### src/rtl/vga_pkg.sv
`default_nettype none
// +----------------------------------------------------------------------+
// | vga_pkg: screen geometry, colour constants and pixel-sink FSM states |
// | Rev 1.0                                                              |
// +----------------------------------------------------------------------+
package vga_pkg;

    localparam int XSCREEN = 640;
    localparam int YSCREEN = 480;
    localparam int COLOR_W = 9;
    localparam int ADDR_W  = 19;

    localparam logic [COLOR_W-1:0] COLOR_BLACK = 9'b000_000_000;
    localparam logic [COLOR_W-1:0] COLOR_RED   = 9'b111_000_000;

    typedef enum logic [1:0] {
        ST_IDLE  = 2'd0,
        ST_DRAIN = 2'd1,
        ST_FILL  = 2'd2,
        ST_DONE  = 2'd3
    } sink_state_e;

endpackage
`default_nettype wire

### src/rtl/sync_fifo.sv
`default_nettype none
// +----------------------------------------------------------------------+
// | sync_fifo: first-word-fall-through FIFO, push accepted when full if  |
// | a pop happens in the same cycle.  Rev 1.0                            |
// +----------------------------------------------------------------------+
module sync_fifo #(
    parameter int WIDTH = 8,
    parameter int DEPTH = 16
) (
    input  logic                   Clock,
    input  logic                   Resetn,
    input  logic                   push_i,
    input  logic [WIDTH-1:0]       data_i,
    input  logic                   pop_i,
    output logic [WIDTH-1:0]       data_o,
    output logic                   full_o,
    output logic                   empty_o,
    output logic [$clog2(DEPTH):0] level_o
);

    localparam int AW = $clog2(DEPTH);

    logic [WIDTH-1:0] mem_q [DEPTH];
    logic [AW-1:0]    wr_ptr_q;
    logic [AW-1:0]    rd_ptr_q;
    logic [AW:0]      count_q;
    logic             do_push;
    logic             do_pop;

    assign empty_o = (count_q == '0);
    assign full_o  = (count_q == (AW+1)'(DEPTH));
    assign do_pop  = pop_i && !empty_o;
    assign do_push = push_i && (!full_o || do_pop);
    assign data_o  = mem_q[rd_ptr_q];
    assign level_o = count_q;

    always_ff @(posedge Clock) begin
        if (do_push) begin
            mem_q[wr_ptr_q] <= data_i;
        end
    end

    always_ff @(posedge Clock) begin
        if (!Resetn) begin
            wr_ptr_q <= '0;
            rd_ptr_q <= '0;
            count_q  <= '0;
        end else begin
            if (do_push) begin
                wr_ptr_q <= wr_ptr_q + 1'b1;
            end
            if (do_pop) begin
                rd_ptr_q <= rd_ptr_q + 1'b1;
            end
            case ({do_push, do_pop})
                2'b10:   count_q <= count_q + 1'b1;
                2'b01:   count_q <= count_q - 1'b1;
                default: count_q <= count_q;
            endcase
        end
    end

endmodule
`default_nettype wire

### src/rtl/pixel_write_sink.sv
`default_nettype none
// +----------------------------------------------------------------------+
// | pixel_write_sink: registers client pixel strobes, bounds-checks and  |
// | queues them for video memory; also fills the screen on request.      |
// | Rev 1.0                                                              |
// +----------------------------------------------------------------------+
module pixel_write_sink #(
    parameter int XSCREEN    = vga_pkg::XSCREEN,
    parameter int YSCREEN    = vga_pkg::YSCREEN,
    parameter int COLOR_W    = vga_pkg::COLOR_W,
    parameter int ADDR_W     = vga_pkg::ADDR_W,
    parameter int FIFO_DEPTH = 16
) (
    input  logic                        Clock,
    input  logic                        Resetn,
    input  logic [9:0]                  VGA_x,
    input  logic [8:0]                  VGA_y,
    input  logic [COLOR_W-1:0]          VGA_color,
    input  logic                        VGA_write,
    input  logic                        clear_req,
    input  logic [COLOR_W-1:0]          clear_color,
    output logic [ADDR_W-1:0]           mem_addr,
    output logic [COLOR_W-1:0]          mem_data,
    output logic                        mem_we,
    input  logic                        mem_ready,
    output logic                        clearing,
    output logic                        clear_done,
    output logic                        dropped,
    output logic                        overflow,
    output logic [$clog2(FIFO_DEPTH):0] fifo_level
);

    import vga_pkg::*;

    localparam int                ENTRY_W  = ADDR_W + COLOR_W;
    localparam logic [9:0]        X_LIM    = 10'(XSCREEN);
    localparam logic [8:0]        Y_LIM    = 9'(YSCREEN);
    localparam logic [ADDR_W-1:0] CLR_LAST = ADDR_W'(XSCREEN * YSCREEN - 1);

    logic               in_vld_q;
    logic [9:0]         in_x_q;
    logic [8:0]         in_y_q;
    logic [COLOR_W-1:0] in_color_q;

    logic               dropped_q;
    logic               overflow_q;
    logic               clr_req_q;
    logic [COLOR_W-1:0] clr_color_q, clr_color_d;
    logic [ADDR_W-1:0]  cnt_q, cnt_d;
    sink_state_e        state_q, state_d;

    logic               in_range;
    logic               push_req;
    logic               pop;
    logic               clr_rise;
    logic [ADDR_W-1:0]  pix_addr;
    logic [ENTRY_W-1:0] head;
    logic               fifo_full;
    logic               fifo_empty;

    always_ff @(posedge Clock) begin
        if (!Resetn) begin
            in_vld_q   <= 1'b0;
            in_x_q     <= '0;
            in_y_q     <= '0;
            in_color_q <= '0;
        end else begin
            in_vld_q   <= VGA_write;
            in_x_q     <= VGA_x;
            in_y_q     <= VGA_y;
            in_color_q <= VGA_color;
        end
    end

    // y*640 + x as two shifts; the widened operands keep every carry.
    assign in_range = (in_x_q < X_LIM) && (in_y_q < Y_LIM);
    assign push_req = in_vld_q && in_range;
    assign pix_addr = (ADDR_W'(in_y_q) << 9) + (ADDR_W'(in_y_q) << 7) + ADDR_W'(in_x_q);
    assign clr_rise = clear_req && !clr_req_q;

    sync_fifo #(
        .WIDTH (ENTRY_W),
        .DEPTH (FIFO_DEPTH)
    ) u_fifo (
        .Clock   (Clock),
        .Resetn  (Resetn),
        .push_i  (push_req),
        .data_i  ({pix_addr, in_color_q}),
        .pop_i   (pop),
        .data_o  (head),
        .full_o  (fifo_full),
        .empty_o (fifo_empty),
        .level_o (fifo_level)
    );

    always_ff @(posedge Clock) begin
        if (!Resetn) begin
            dropped_q  <= 1'b0;
            overflow_q <= 1'b0;
        end else begin
            if (in_vld_q && !in_range) begin
                dropped_q <= 1'b1;
            end
            if (push_req && fifo_full && !pop) begin
                overflow_q <= 1'b1;
            end
        end
    end

    assign dropped  = dropped_q;
    assign overflow = overflow_q;

    always_ff @(posedge Clock) begin
        if (!Resetn) begin
            state_q     <= ST_IDLE;
            cnt_q       <= '0;
            clr_color_q <= COLOR_W'(COLOR_BLACK);
            clr_req_q   <= 1'b0;
        end else begin
            state_q     <= state_d;
            cnt_q       <= cnt_d;
            clr_color_q <= clr_color_d;
            clr_req_q   <= clear_req;
        end
    end

    always_comb begin
        state_d     = state_q;
        cnt_d       = cnt_q;
        clr_color_d = clr_color_q;
        pop         = 1'b0;
        mem_we      = 1'b0;
        mem_addr    = '0;
        mem_data    = '0;
        clearing    = 1'b0;
        clear_done  = 1'b0;

        case (state_q)
            ST_IDLE, ST_DRAIN: begin
                mem_we = !fifo_empty;
                pop    = !fifo_empty && mem_ready;
                if (!fifo_empty) begin
                    mem_addr = head[ENTRY_W-1:COLOR_W];
                    mem_data = head[COLOR_W-1:0];
                end
                if (state_q == ST_IDLE) begin
                    if (clr_rise) begin
                        state_d     = ST_DRAIN;
                        clr_color_d = clear_color;
                    end
                end else if (fifo_empty && !push_req) begin
                    state_d = ST_FILL;
                    cnt_d   = '0;
                end
            end
            // Client pixels keep queueing here but the port belongs to the fill.
            ST_FILL: begin
                clearing = 1'b1;
                mem_we   = 1'b1;
                mem_addr = cnt_q;
                mem_data = clr_color_q;
                if (mem_ready) begin
                    if (cnt_q == CLR_LAST) begin
                        state_d = ST_DONE;
                    end else begin
                        cnt_d = cnt_q + 1'b1;
                    end
                end
            end
            ST_DONE: begin
                clear_done = 1'b1;
                state_d    = ST_IDLE;
            end
            default: begin
                state_d = ST_IDLE;
            end
        endcase
    end

endmodule
`default_nettype wire

### config.mk
export PLATFORM = asap7
export DESIGN_NAME = pixel_write_sink
export DESIGN_NICKNAME = d
export VERILOG_FILES = /design/src/rtl/vga_pkg.sv /design/src/rtl/sync_fifo.sv /design/src/rtl/pixel_write_sink.sv
export SDC_FILE = /design/constraint.sdc
export NUM_CORES = 1
export LEC_CHECK = 0
export ABC_AREA = 1
export BUFFER_PORTS_ARGS = -buffer_cell BUFx2_ASAP7_75t_R
export CAP_MARGIN = 20
export CORE_ASPECT_RATIO = 1.4
export CORE_MARGIN = 0.75
export CORE_UTILIZATION = 62
export CORNER = TC
export DETAILED_ROUTE_END_ITERATION = 12
export PLACE_DENSITY = 0.82
export SETUP_SLACK_MARGIN = 5.0
export SLEW_MARGIN = 20
export SYNTH_ARGS = -nofsm -noshare
export SYNTH_HDL_FRONTEND = slang
export SYNTH_SLANG_ARGS = --single-unit
### constraint.sdc
# times in ps, capacitances in fF
create_clock -name Clock -period 580 [get_ports Clock]
set_input_delay 116 -clock Clock [delete_from_list [all_inputs] [get_ports Clock]]
set_output_delay 116 -clock Clock [all_outputs]
set_load 1 [all_outputs]
==> results of run 1 <==
through the flow:
stage | hold WS [ps] | power [mW]
after global placement | 50.8 | 2.44
after global routing | 26.4 | 3.24
after CTS | 29.0 | 3.16
after detailed placement | 51.3 | 2.45
after floorplan | 49.4 | 2.27
final | 30.1 | 3.16
worst reg2reg max path, stage delays in order, from the launching register on:
cell and delay (ps):
DFFHQNx1 70, NOR2x1 31, NAND2x1 16, NAND2x1 23
NOR2x2 27, INVx4 21, NOR2x2 33, NAND2x2 53
NOR2x1 55, BUFx6f 45, NAND2x1 88, OAI21x1 17
area by class of cell:
type,instances,area [µm²]
clock inverter,7,0.510
sequential,527,154
fill,3040,214
multi-input combinational,1899,193
timing repair buffer,132,12.2
inverter,143,6.49
tap,214,6.24
clock buffer,41,10.3
repair_timing:
action | 4_1_cts | 5_1_grt
setup endpoints to repair | 4 | 21
pin swaps | 0 | 0
resized for setup | 2 | 8
endpoints found under the hold margin | 0 | 0
sequential cells by signal (all words and copies together), names as in the netlist, named ones only:
signal,count
dropped,1
in_color_q,9
in_y_q,9
cnt_q,19
u_fifo.mem_q,448
in_x_q,10
u_fifo.level_o,5
clr_req_q,1
clr_color_q,9
u_fifo.rd_ptr_q,4
in_vld_q,1
overflow,1
state_q,2
u_fifo.wr_ptr_q,4
kinds of logic (layout without fill, tap and decap cells):
family,after synthesis,after routing,share of synthesized area
AO/OA/AOI/OAI,1136,1136,0.329
AND/OR/NAND/NOR,737,737,0.178
flip-flops,527,527,0.414
buffers and inverters,371,323,0.0675
XOR/XNOR,20,20,0.00864
adder cells (fa/ha/maj),6,6,0.00330
layer usage:
layer  up-vias  GRT usage  routed length, µm
M1        9220          -                  -
M2       13400      0.320               2670
M3        1386      0.304               4090
M4         111     0.0175                835
M5           0     0.0167                118
M6           0          0                  0
M7           -          0                  0
layout by cell type, fill, tap and decap left out, types with 2 or more instances in the layout:
| master | netlist | layout |
|---|---|---|
| OR2x2 | 2 | 2 |
| OA211x2 | 9 | 9 |
| BUFx10 | 0 | 4 |
| BUFx8 | 0 | 3 |
| AND2x2 | 55 | 55 |
| NAND2x2 | 7 | 7 |
| BUFx16f | 0 | 24 |
| AOI21x1 | 258 | 258 |
| BUFx2 | 190 | 81 |
| INVx4 | 1 | 2 |
| DFFHQNx1 | 527 | 523 |
| NOR2x2 | 11 | 11 |
| DFFHQNx3 | 0 | 2 |
| DFFHQNx2 | 0 | 2 |
| OR3x1 | 65 | 65 |
| NAND2x1 | 391 | 391 |
| BUFx6f | 8 | 24 |
| AO22x1 | 7 | 7 |
| NAND3x1 | 4 | 4 |
| XNOR2x2 | 2 | 2 |
| OA21x2 | 139 | 139 |
| BUFx3 | 21 | 24 |
| AND3x1 | 67 | 67 |
| INVx3 | 0 | 8 |
| FAx1 | 6 | 6 |
| AND4x1 | 7 | 7 |
| XOR2x2 | 18 | 18 |
| NOR2x1 | 127 | 127 |
| INVx1 | 142 | 136 |
| OAI21x1 | 382 | 382 |
| INVx2 | 0 | 3 |
| AO21x1 | 315 | 315 |
| OAI22x1 | 25 | 25 |
| BUFx4f | 2 | 10 |
power groups by stage:
stage               Clock (mW)  Combinational (mW)  Sequential [mW]
floorplan                    0               0.897             1.37
global placement             0                1.06             1.38
detailed placement           0                1.07             1.39
CTS                      0.739                1.07             1.35
global route             0.767                1.12             1.35
finish                   0.739                1.07             1.35
final timing paths:
path                              from              endpoint  slack, ps  depth (start not counted)
setup / recovery              register           mem_addr[0]         -4                          8
hold / removal            VGA_color[0]         in_color_q[0]         30                          2
setup reg to reg             in_y_q[6]  u_fifo.mem_q[13][17]         87                         11
hold reg to reg   u_fifo.mem_q[11][18]  u_fifo.mem_q[11][18]         51                          1
==> results.json, run 1 <==
{
  "avgSynthCellArea_um2": 0.133,
  "combPwrFrac": 0.340,
  "dp_hpwl_um": 5140,
  "antenna_cells": 0,
  "p_sw_mw": 1.07,
  "routed_wl_um": 7710,
  "end_kind": "primary output",
  "die_w_um": 22.2,
  "firstDrtPassIters": 5,
  "outcome": "finished with violations",
  "gp_congestion": 0.578,
  "synth-seq-cells": 527,
  "yosysMostFrequentCell": "DFFHQNx1",
  "port_buffers": 79,
  "path_delay_family": "compound AO/OA/AOI/OAI gates",
  "crit_top_cell": "AO21x1",
  "total_leakage_power_nw": 360,
  "violations": "negative setup slack",
  "h-tree-depth": 1,
  "synth.cell_area_um2": 371,
  "cts_root_buf": "BUFx8",
  "initial_core_util": 0.623,
  "postLayoutSetupSlackWorst_ps": -4.13,
  "pwr_density_cell_mw_per_mm2": 8270,
  "rsz0062_at_grt": "yes",
  "hold_class": "primary input to register",
  "io_pins": 80,
  "ys.flop_type": "DFFHQNx1",
  "antenna_left": 0,
  "pre_cts_ws_ps": 83.3,
  "synthArstFlopShare": 0,
  "final_hold_viol_count": 0,
  "fin_crit_sh": 1.01,
  "worstSetupPathType": "register to primary output",
  "max_stage_delay_ps": 77,
  "clock_latency_ps": 100,
  "syn-num-nets": 2845,
  "track_usage": 0.137,
  "cp-start-kind": "register",
  "drcViolationCount": 0,
  "cts_sinks": 527,
  "setup_viol": 2,
  "worstPathArrival_ps": 468,
  "dpl_cell_area_um2": 371,
  "routedWlPerCell_um": 2.60,
  "fin_area_um2": 382,
  "grt_max_degree": 128,
  "postCtsSetupBuffers": 0,
  "numCtsBuffers": 26,
  "dp_cells": 2915,
  "path_cells": "BUFx10, AO21x1, AO21x1, AND3x1, NOR2x1, OAI21x1, OAI22x1, BUFx2",
  "netSwitchingFraction": 0.339,
  "std_cell_rows": 107,
  "layout.nets": 2777,
  "internal_power_mw": 2.09,
  "ctsHoldBuffers": 0,
  "netlist_top_cells_count": "DFFHQNx1 (527), NAND2x1 (391), OAI21x1 (382)",
  "fin_crit_ps": 584,
  "die_h_um": 30.5,
  "synth_cell_type_count": 31,
  "yosysWarnings": 1,
  "drt_iter0_markers": 393,
  "yosys.area.top_type": "DFFHQNx1",
  "grt-ovfl-total": 0,
  "crit_path_top_delay_cell": "DFFHQNx3",
  "fin_cells": 2963,
  "drive_above_1_share": 0.158,
  "drv_cap": 0,
  "grt_pass1_vias": 22000,
  "synthTopCellsByArea": "DFFHQNx1 (41%), OAI21x1 (12%), NAND2x1 (9.2%)",
  "synth_top_area_frac": 0.414,
  "cp_max_fo": 112,
  "fin_util": 0.641,
  "worst_ep_required_time_ps": 464,
  "vdd_ir_drop_max_v": 0.00478,
  "setup_tns_ps": -8.15,
  "clk_pin_slew_ps": 25,
  "slew_viol_final": 0,
  "p_clk_frac": 0.234,
  "vias": 24200,
  "fin_worst_skew_ps": 11.1,
  "synth-seq-area-share": 0.414,
  "fmax_mhz": 1710,
  "via_per_inst": 8.15,
  "area_delta_synth_final_pct": 2.90,
  "crit_buf_inv": 2,
  "die-area_um2": 675,
  "coreArea_um2": 596,
  "cts_tree": "built",
  "p_seq_frac": 0.427,
  "grt_first_pass_wirelength_um": 11800,
  "worst_slew_pin_slew_ps": 247,
  "netlist_instances": 2797,
  "max_slew_margin": 0.228,
  "clk_path_buf_depth": 3
}
No activity file was read; power rests on OpenSTA's default activity.
==> run 2, diff against run 1 <==
- ABC_CLOCK_PERIOD_IN_PS: unset -> 580
- CORE_UTILIZATION: 62 -> 25
- PLACE_DENSITY: 0.82 -> unset
==> results.json, run 2 (synthesis results as in run 1) <==
{
  "outcome": "complete, no violations",
  "std_cell_rows": 168,
  "largest_reg_flops": 448,
  "rsz0062_at_grt": "no",
  "antenna_cells": 0,
  "hold_class": "primary input to register",
  "worst_slew_pin_slew_ps": 232,
  "vias": 23900,
  "dpl_cell_area_um2": 378,
  "multi_input_area_um2": 193,
  "worstSetupPathType": "register to primary output",
  "h-tree-depth": 1,
  "fillerInstances": 6391,
  "fmax_mhz": 1760,
  "final_hold_viol_count": 0,
  "cts_sinks": 527,
  "antenna_left": 0,
  "postLayoutSetupSlackWorst_ps": 10.2,
  "grt_first_pass_wirelength_um": 13000,
  "routed_wl_um": 8910,
  "m4_length_um": 565,
  "clk_path_buf_depth": 3,
  "reg_top3": "u_fifo.mem_q: 448 flops, cnt_q: 19 flops, in_x_q: 10 flops",
  "drcViolationCount": 0,
  "top_layer_used": "M5",
  "die_w_um": 34.1,
  "postCtsSetupBuffers": 0,
  "cts_root_buf": "BUFx16f",
  "drv_cap": 0,
  "grt-ovfl-total": 0,
  "layout_common_cells": "DFFHQNx1 (523), NAND2x1 (391), OAI21x1 (382)",
  "fin_crit_ps": 570,
  "top_register": "u_fifo.mem_q",
  "fin_crit_sh": 0.982,
  "fin_worst_skew_ps": 11.8,
  "drt_iter0_markers": 392,
  "slew_viol_final": 0,
  "area_delta_synth_final_pct": 6.02,
  "routedWlPerCell_um": 2.80,
  "pre_cts_ws_ps": 120,
  "clk_pin_slew_ps": 18,
  "wl_m3_um": 4640,
  "numCtsBuffers": 28,
  "setup_viol": 0,
  "via_per_inst": 7.52,
  "total_leakage_power_nw": 370,
  "track_usage": 0.0656,
  "cp-start-kind": "register",
  "layout.nets": 2783,
  "pwr_density_cell_mw_per_mm2": 8720,
  "grt_pass1_vias": 21500,
  "die-area_mm2": 0.00160,
  "cts_resized": 0,
  "layout_commonest_cell": "DFFHQNx1",
  "drive_above_1_share": 0.160,
  "port_buffers": 79,
  "worst_ep_required_time_ps": 464,
  "register_area_um2": 154,
  "cp_max_fo": 144,
  "gp_congestion": 0.536,
  "io_pins": 80,
  "end_kind": "primary output",
  "wl_m2_um": 3570,
  "dp_hpwl_um": 5700,
  "setup_tns_ps": 0,
  "cts_tree": "built",
  "max_slew_margin": 0.274,
  "initial_core_util": 0.251,
  "firstDrtPassIters": 3,
  "die_h_um": 47.1,
  "coreArea_mm2": 0.00148,
  "fin_area_um2": 394,
  "grt_max_degree": 145,
  "ctsHoldBuffers": 0,
  "worstPathArrival_ps": 454,
  "vdd_ir_drop_max_v": 0.00385,
  "clock_latency_ps": 90
}
run 2: cell types whose count changed in the layout (fill, tap and decap cells not counted), moves of 2 or more:
cell	before	now
BUFx24	1	31
BUFx16f	24	3
BUFx3	24	36
BUFx6f	24	15
BUFx4f	10	2
BUFx10	4	8
BUFx8	3	0
INVx5	0	2
run 2: critical path, cell delays in order, from the launching register on:
cell,delay [ps]
DFFHQNx3,80
BUFx10,48
AO21x1,49
AO21x1,23
AND3x1,18
NOR2x1,12
OAI21x1,12
OAI22x1,28
BUFx2,32
run 2: where the power goes:
part           internal [mW]  switching, mW  leakage (nW)
logic                  0.459          0.637           229
registers               1.26         0.0841           115
clock network          0.592          0.398          25.6
total                   2.31           1.12           370
run 2: per-layer routing:
metal | track usage | up-vias
M1 | - | 9233
M2 | 0.151 | 13700
M3 | 0.144 | 851
M4 | 0.0112 | 84
M5 | 0.00911 | 0
M6 | 0 | 0
M7 | 0 | -
run 2: worst paths after layout:
kind                           start                   end  slack, ps  depth (start not counted)
setup reg to reg           in_y_q[6]  u_fifo.mem_q[11][14]         93                         11
hold / removal             VGA_write              in_vld_q         44                          2
setup / recovery            register           mem_addr[5]         10                          8
hold reg to reg   u_fifo.mem_q[7][8]    u_fifo.mem_q[7][8]         51                          1
run 2: area by class of cell:
class / instances / area share
multi-input combinational: 1899 / 0.489
sequential: 527 / 0.391
clock buffer: 39 / 0.0381
timing repair buffer: 136 / 0.0319
tap: 421 / 0.0312
inverter: 143 / 0.0163
clock inverter: 12 / 0.00278
run 2: per-stage QoR:
stage               cells  utilization  total power [mW]  hold WS (ps)
finish               3177        0.266              3.43          43.7
global route         3177        0.266              3.54          37.1
CTS                  3177        0.266              3.46          33.8
detailed placement   3126        0.256              2.50          51.3
global placement     3126        0.256              2.50          50.8
floorplan            2797            -              2.27          49.4
==> run 3, diff against run 2 <==
- PLACE_DENSITY: unset -> 0.47
==> results.json, run 3 (synthesis results as in run 1) <==
{
  "pwr_density_cell_mw_per_mm2": 8700,
  "hold_class": "primary input to register",
  "holdCritStartpoint": "VGA_x[4]",
  "fin_worst_hold_slack_ps": 40.8,
  "reg2reg_depth": 9,
  "cts_root_buf": "BUFx16f",
  "die-area_mm2": 0.00160,
  "die_h_um": 47.1,
  "path_cells": "BUFx8, AO21x1, OA21x2, AO22x1, AO21x1, OAI22x1, BUFx2",
  "grt_first_pass_wirelength_um": 13900,
  "drcViolationCount": 0,
  "setup_viol": 11,
  "worst_slew_pin_slew_ps": 408,
  "fillerInstances": 6603,
  "die_w_um": 34.1,
  "drive_above_1_share": 0.166,
  "fin_worst_skew_ps": 10.6,
  "ctsHoldBuffers": 0,
  "layout.nets": 2803,
  "cp-start-kind": "register",
  "via_per_inst": 7.44,
  "outcome": "finished with violations",
  "rsz0062_at_grt": "no",
  "coreArea_mm2": 0.00148,
  "clock_latency_ps": 93,
  "initial_core_util": 0.251,
  "port_buffers": 79,
  "slew_viol_final": 53,
  "total_leakage_power_nw": 374,
  "crit_top_cell": "AO21x1",
  "layout_common_cells": "DFFHQNx1 (523), NAND2x1 (391), OAI21x1 (382)",
  "grt_max_degree": 101,
  "crit_buf_inv": 2,
  "max_slew_margin": -0.276,
  "routedWlPerCell_um": 3.01,
  "worst_ep_required_time_ps": 464,
  "drv_cap": 0,
  "dp_hpwl_um": 6370,
  "dpl_cell_area_um2": 379,
  "hold_end": "in_x_q[4]",
  "fin_crit_ps": 648,
  "crit_path_top_delay_cell": "DFFHQNx3",
  "worstPathArrival_ps": 532,
  "fin_area_um2": 396,
  "layout_commonest_cell": "DFFHQNx1",
  "std_cell_rows": 168,
  "m4_length_um": 317,
  "io_pins": 80,
  "grt_pass1_vias": 21700,
  "h-tree-depth": 1,
  "cts_sinks": 527,
  "numCtsBuffers": 29,
  "antenna_left": 0,
  "drt_iter0_markers": 324,
  "postLayoutSetupSlackWorst_ps": -68.1,
  "clk_pin_slew_ps": 19,
  "cts_tree": "built",
  "top_register": "u_fifo.mem_q",
  "worstReg2RegEnd": "u_fifo.mem_q[9][17]",
  "final_hold_viol_count": 0,
  "reg_top3": "u_fifo.mem_q: 448 flops, cnt_q: 19 flops, in_x_q: 10 flops",
  "rrSetupSlack_ps": 100,
  "wl_m3_um": 5230,
  "cp_max_fo": 100,
  "vdd_ir_drop_max_v": 0.00438,
  "rr_startpoint": "u_fifo.level_o[3]",
  "violations": "max-slew violations, negative setup slack",
  "largest_reg_flops": 448,
  "wl_m2_um": 3930,
  "max_stage_delay_ps": 84,
  "area_delta_synth_final_pct": 6.58,
  "fin_crit_sh": 1.12,
  "routed_wl_um": 9630,
  "worstHoldPathCells": 2,
  "grt-ovfl-total": 0,
  "cts_resized": 0,
  "vias": 23800,
  "antenna_cells": 0,
  "clk_path_buf_depth": 3,
  "track_usage": 0.0713,
  "fmax_mhz": 1540,
  "end_kind": "primary output",
  "firstDrtPassIters": 4,
  "worstSetupPathType": "register to primary output",
  "postCtsSetupBuffers": 0,
  "path_delay_family": "compound AO/OA/AOI/OAI gates",
  "gp_congestion": 0.536
}
run 3: cell count changes in the layout (fill, tap and decap cells not counted), moves of 2 or more:
cell | before | now
INVx6 | 2 | 0
BUFx3 | 36 | 43
BUFx6f | 15 | 29
BUFx16f | 3 | 5
BUFx24 | 31 | 28
BUFx10 | 8 | 4
BUFx2 | 80 | 84
run 3: layer usage:
metal,global-route usage,share of wire,vias to the layer above
M1,-,-,9275
M2,0.161,0.41,13900
M3,0.164,0.54,581
M4,0.00671,0.033,98
M5,0.00941,0.015,3
M6,0,0.00042,2
M7,0,0,-
run 3: metrics by stage:
step	power, mW	worst slack [ps]	utilization	setup TNS [ps]	std cells
floorplan	2.27	165	-	0	2797
global placement	2.52	109	0.257	0	3143
detailed placement	2.52	111	0.257	0	3143
CTS	3.48	11.2	0.267	0	3197
global route	3.56	6.61	0.268	0	3199
finish	3.44	-68.1	0.268	-526	3199
run 3: cell type report:
type	count	area, µm²	share of cell area
Multi-Input combinational cell	1899	193	0.487
Timing Repair Buffer	155	14.8	0.0373
Tap cell	421	12.3	0.0310
Clock buffer	42	14.5	0.0367
Inverter	143	6.42	0.0162
Sequential cell	527	154	0.389
Clock inverter	12	1.40	0.00354
run 3: worst max path at each step:
stage                                       to  slack, ps  cells past startpoint
after floorplan           u_fifo.mem_q[10][26]        165                     11
after global placement             mem_addr[0]        109                      8
after detailed placement   u_fifo.mem_q[9][17]        111                      9
after CTS                          mem_addr[0]         11                      8
after global routing               mem_data[5]          7                      9
final                              mem_data[6]        -68                      7
run 3: power breakdown:
| part | internal, mW | switching, mW | total (mW) |
|---|---|---|---|
| Combinational | 0.467 | 0.643 | 1.11 |
| Sequential | 1.26 | 0.0874 | 1.35 |
| Clock | 0.569 | 0.413 | 0.982 |
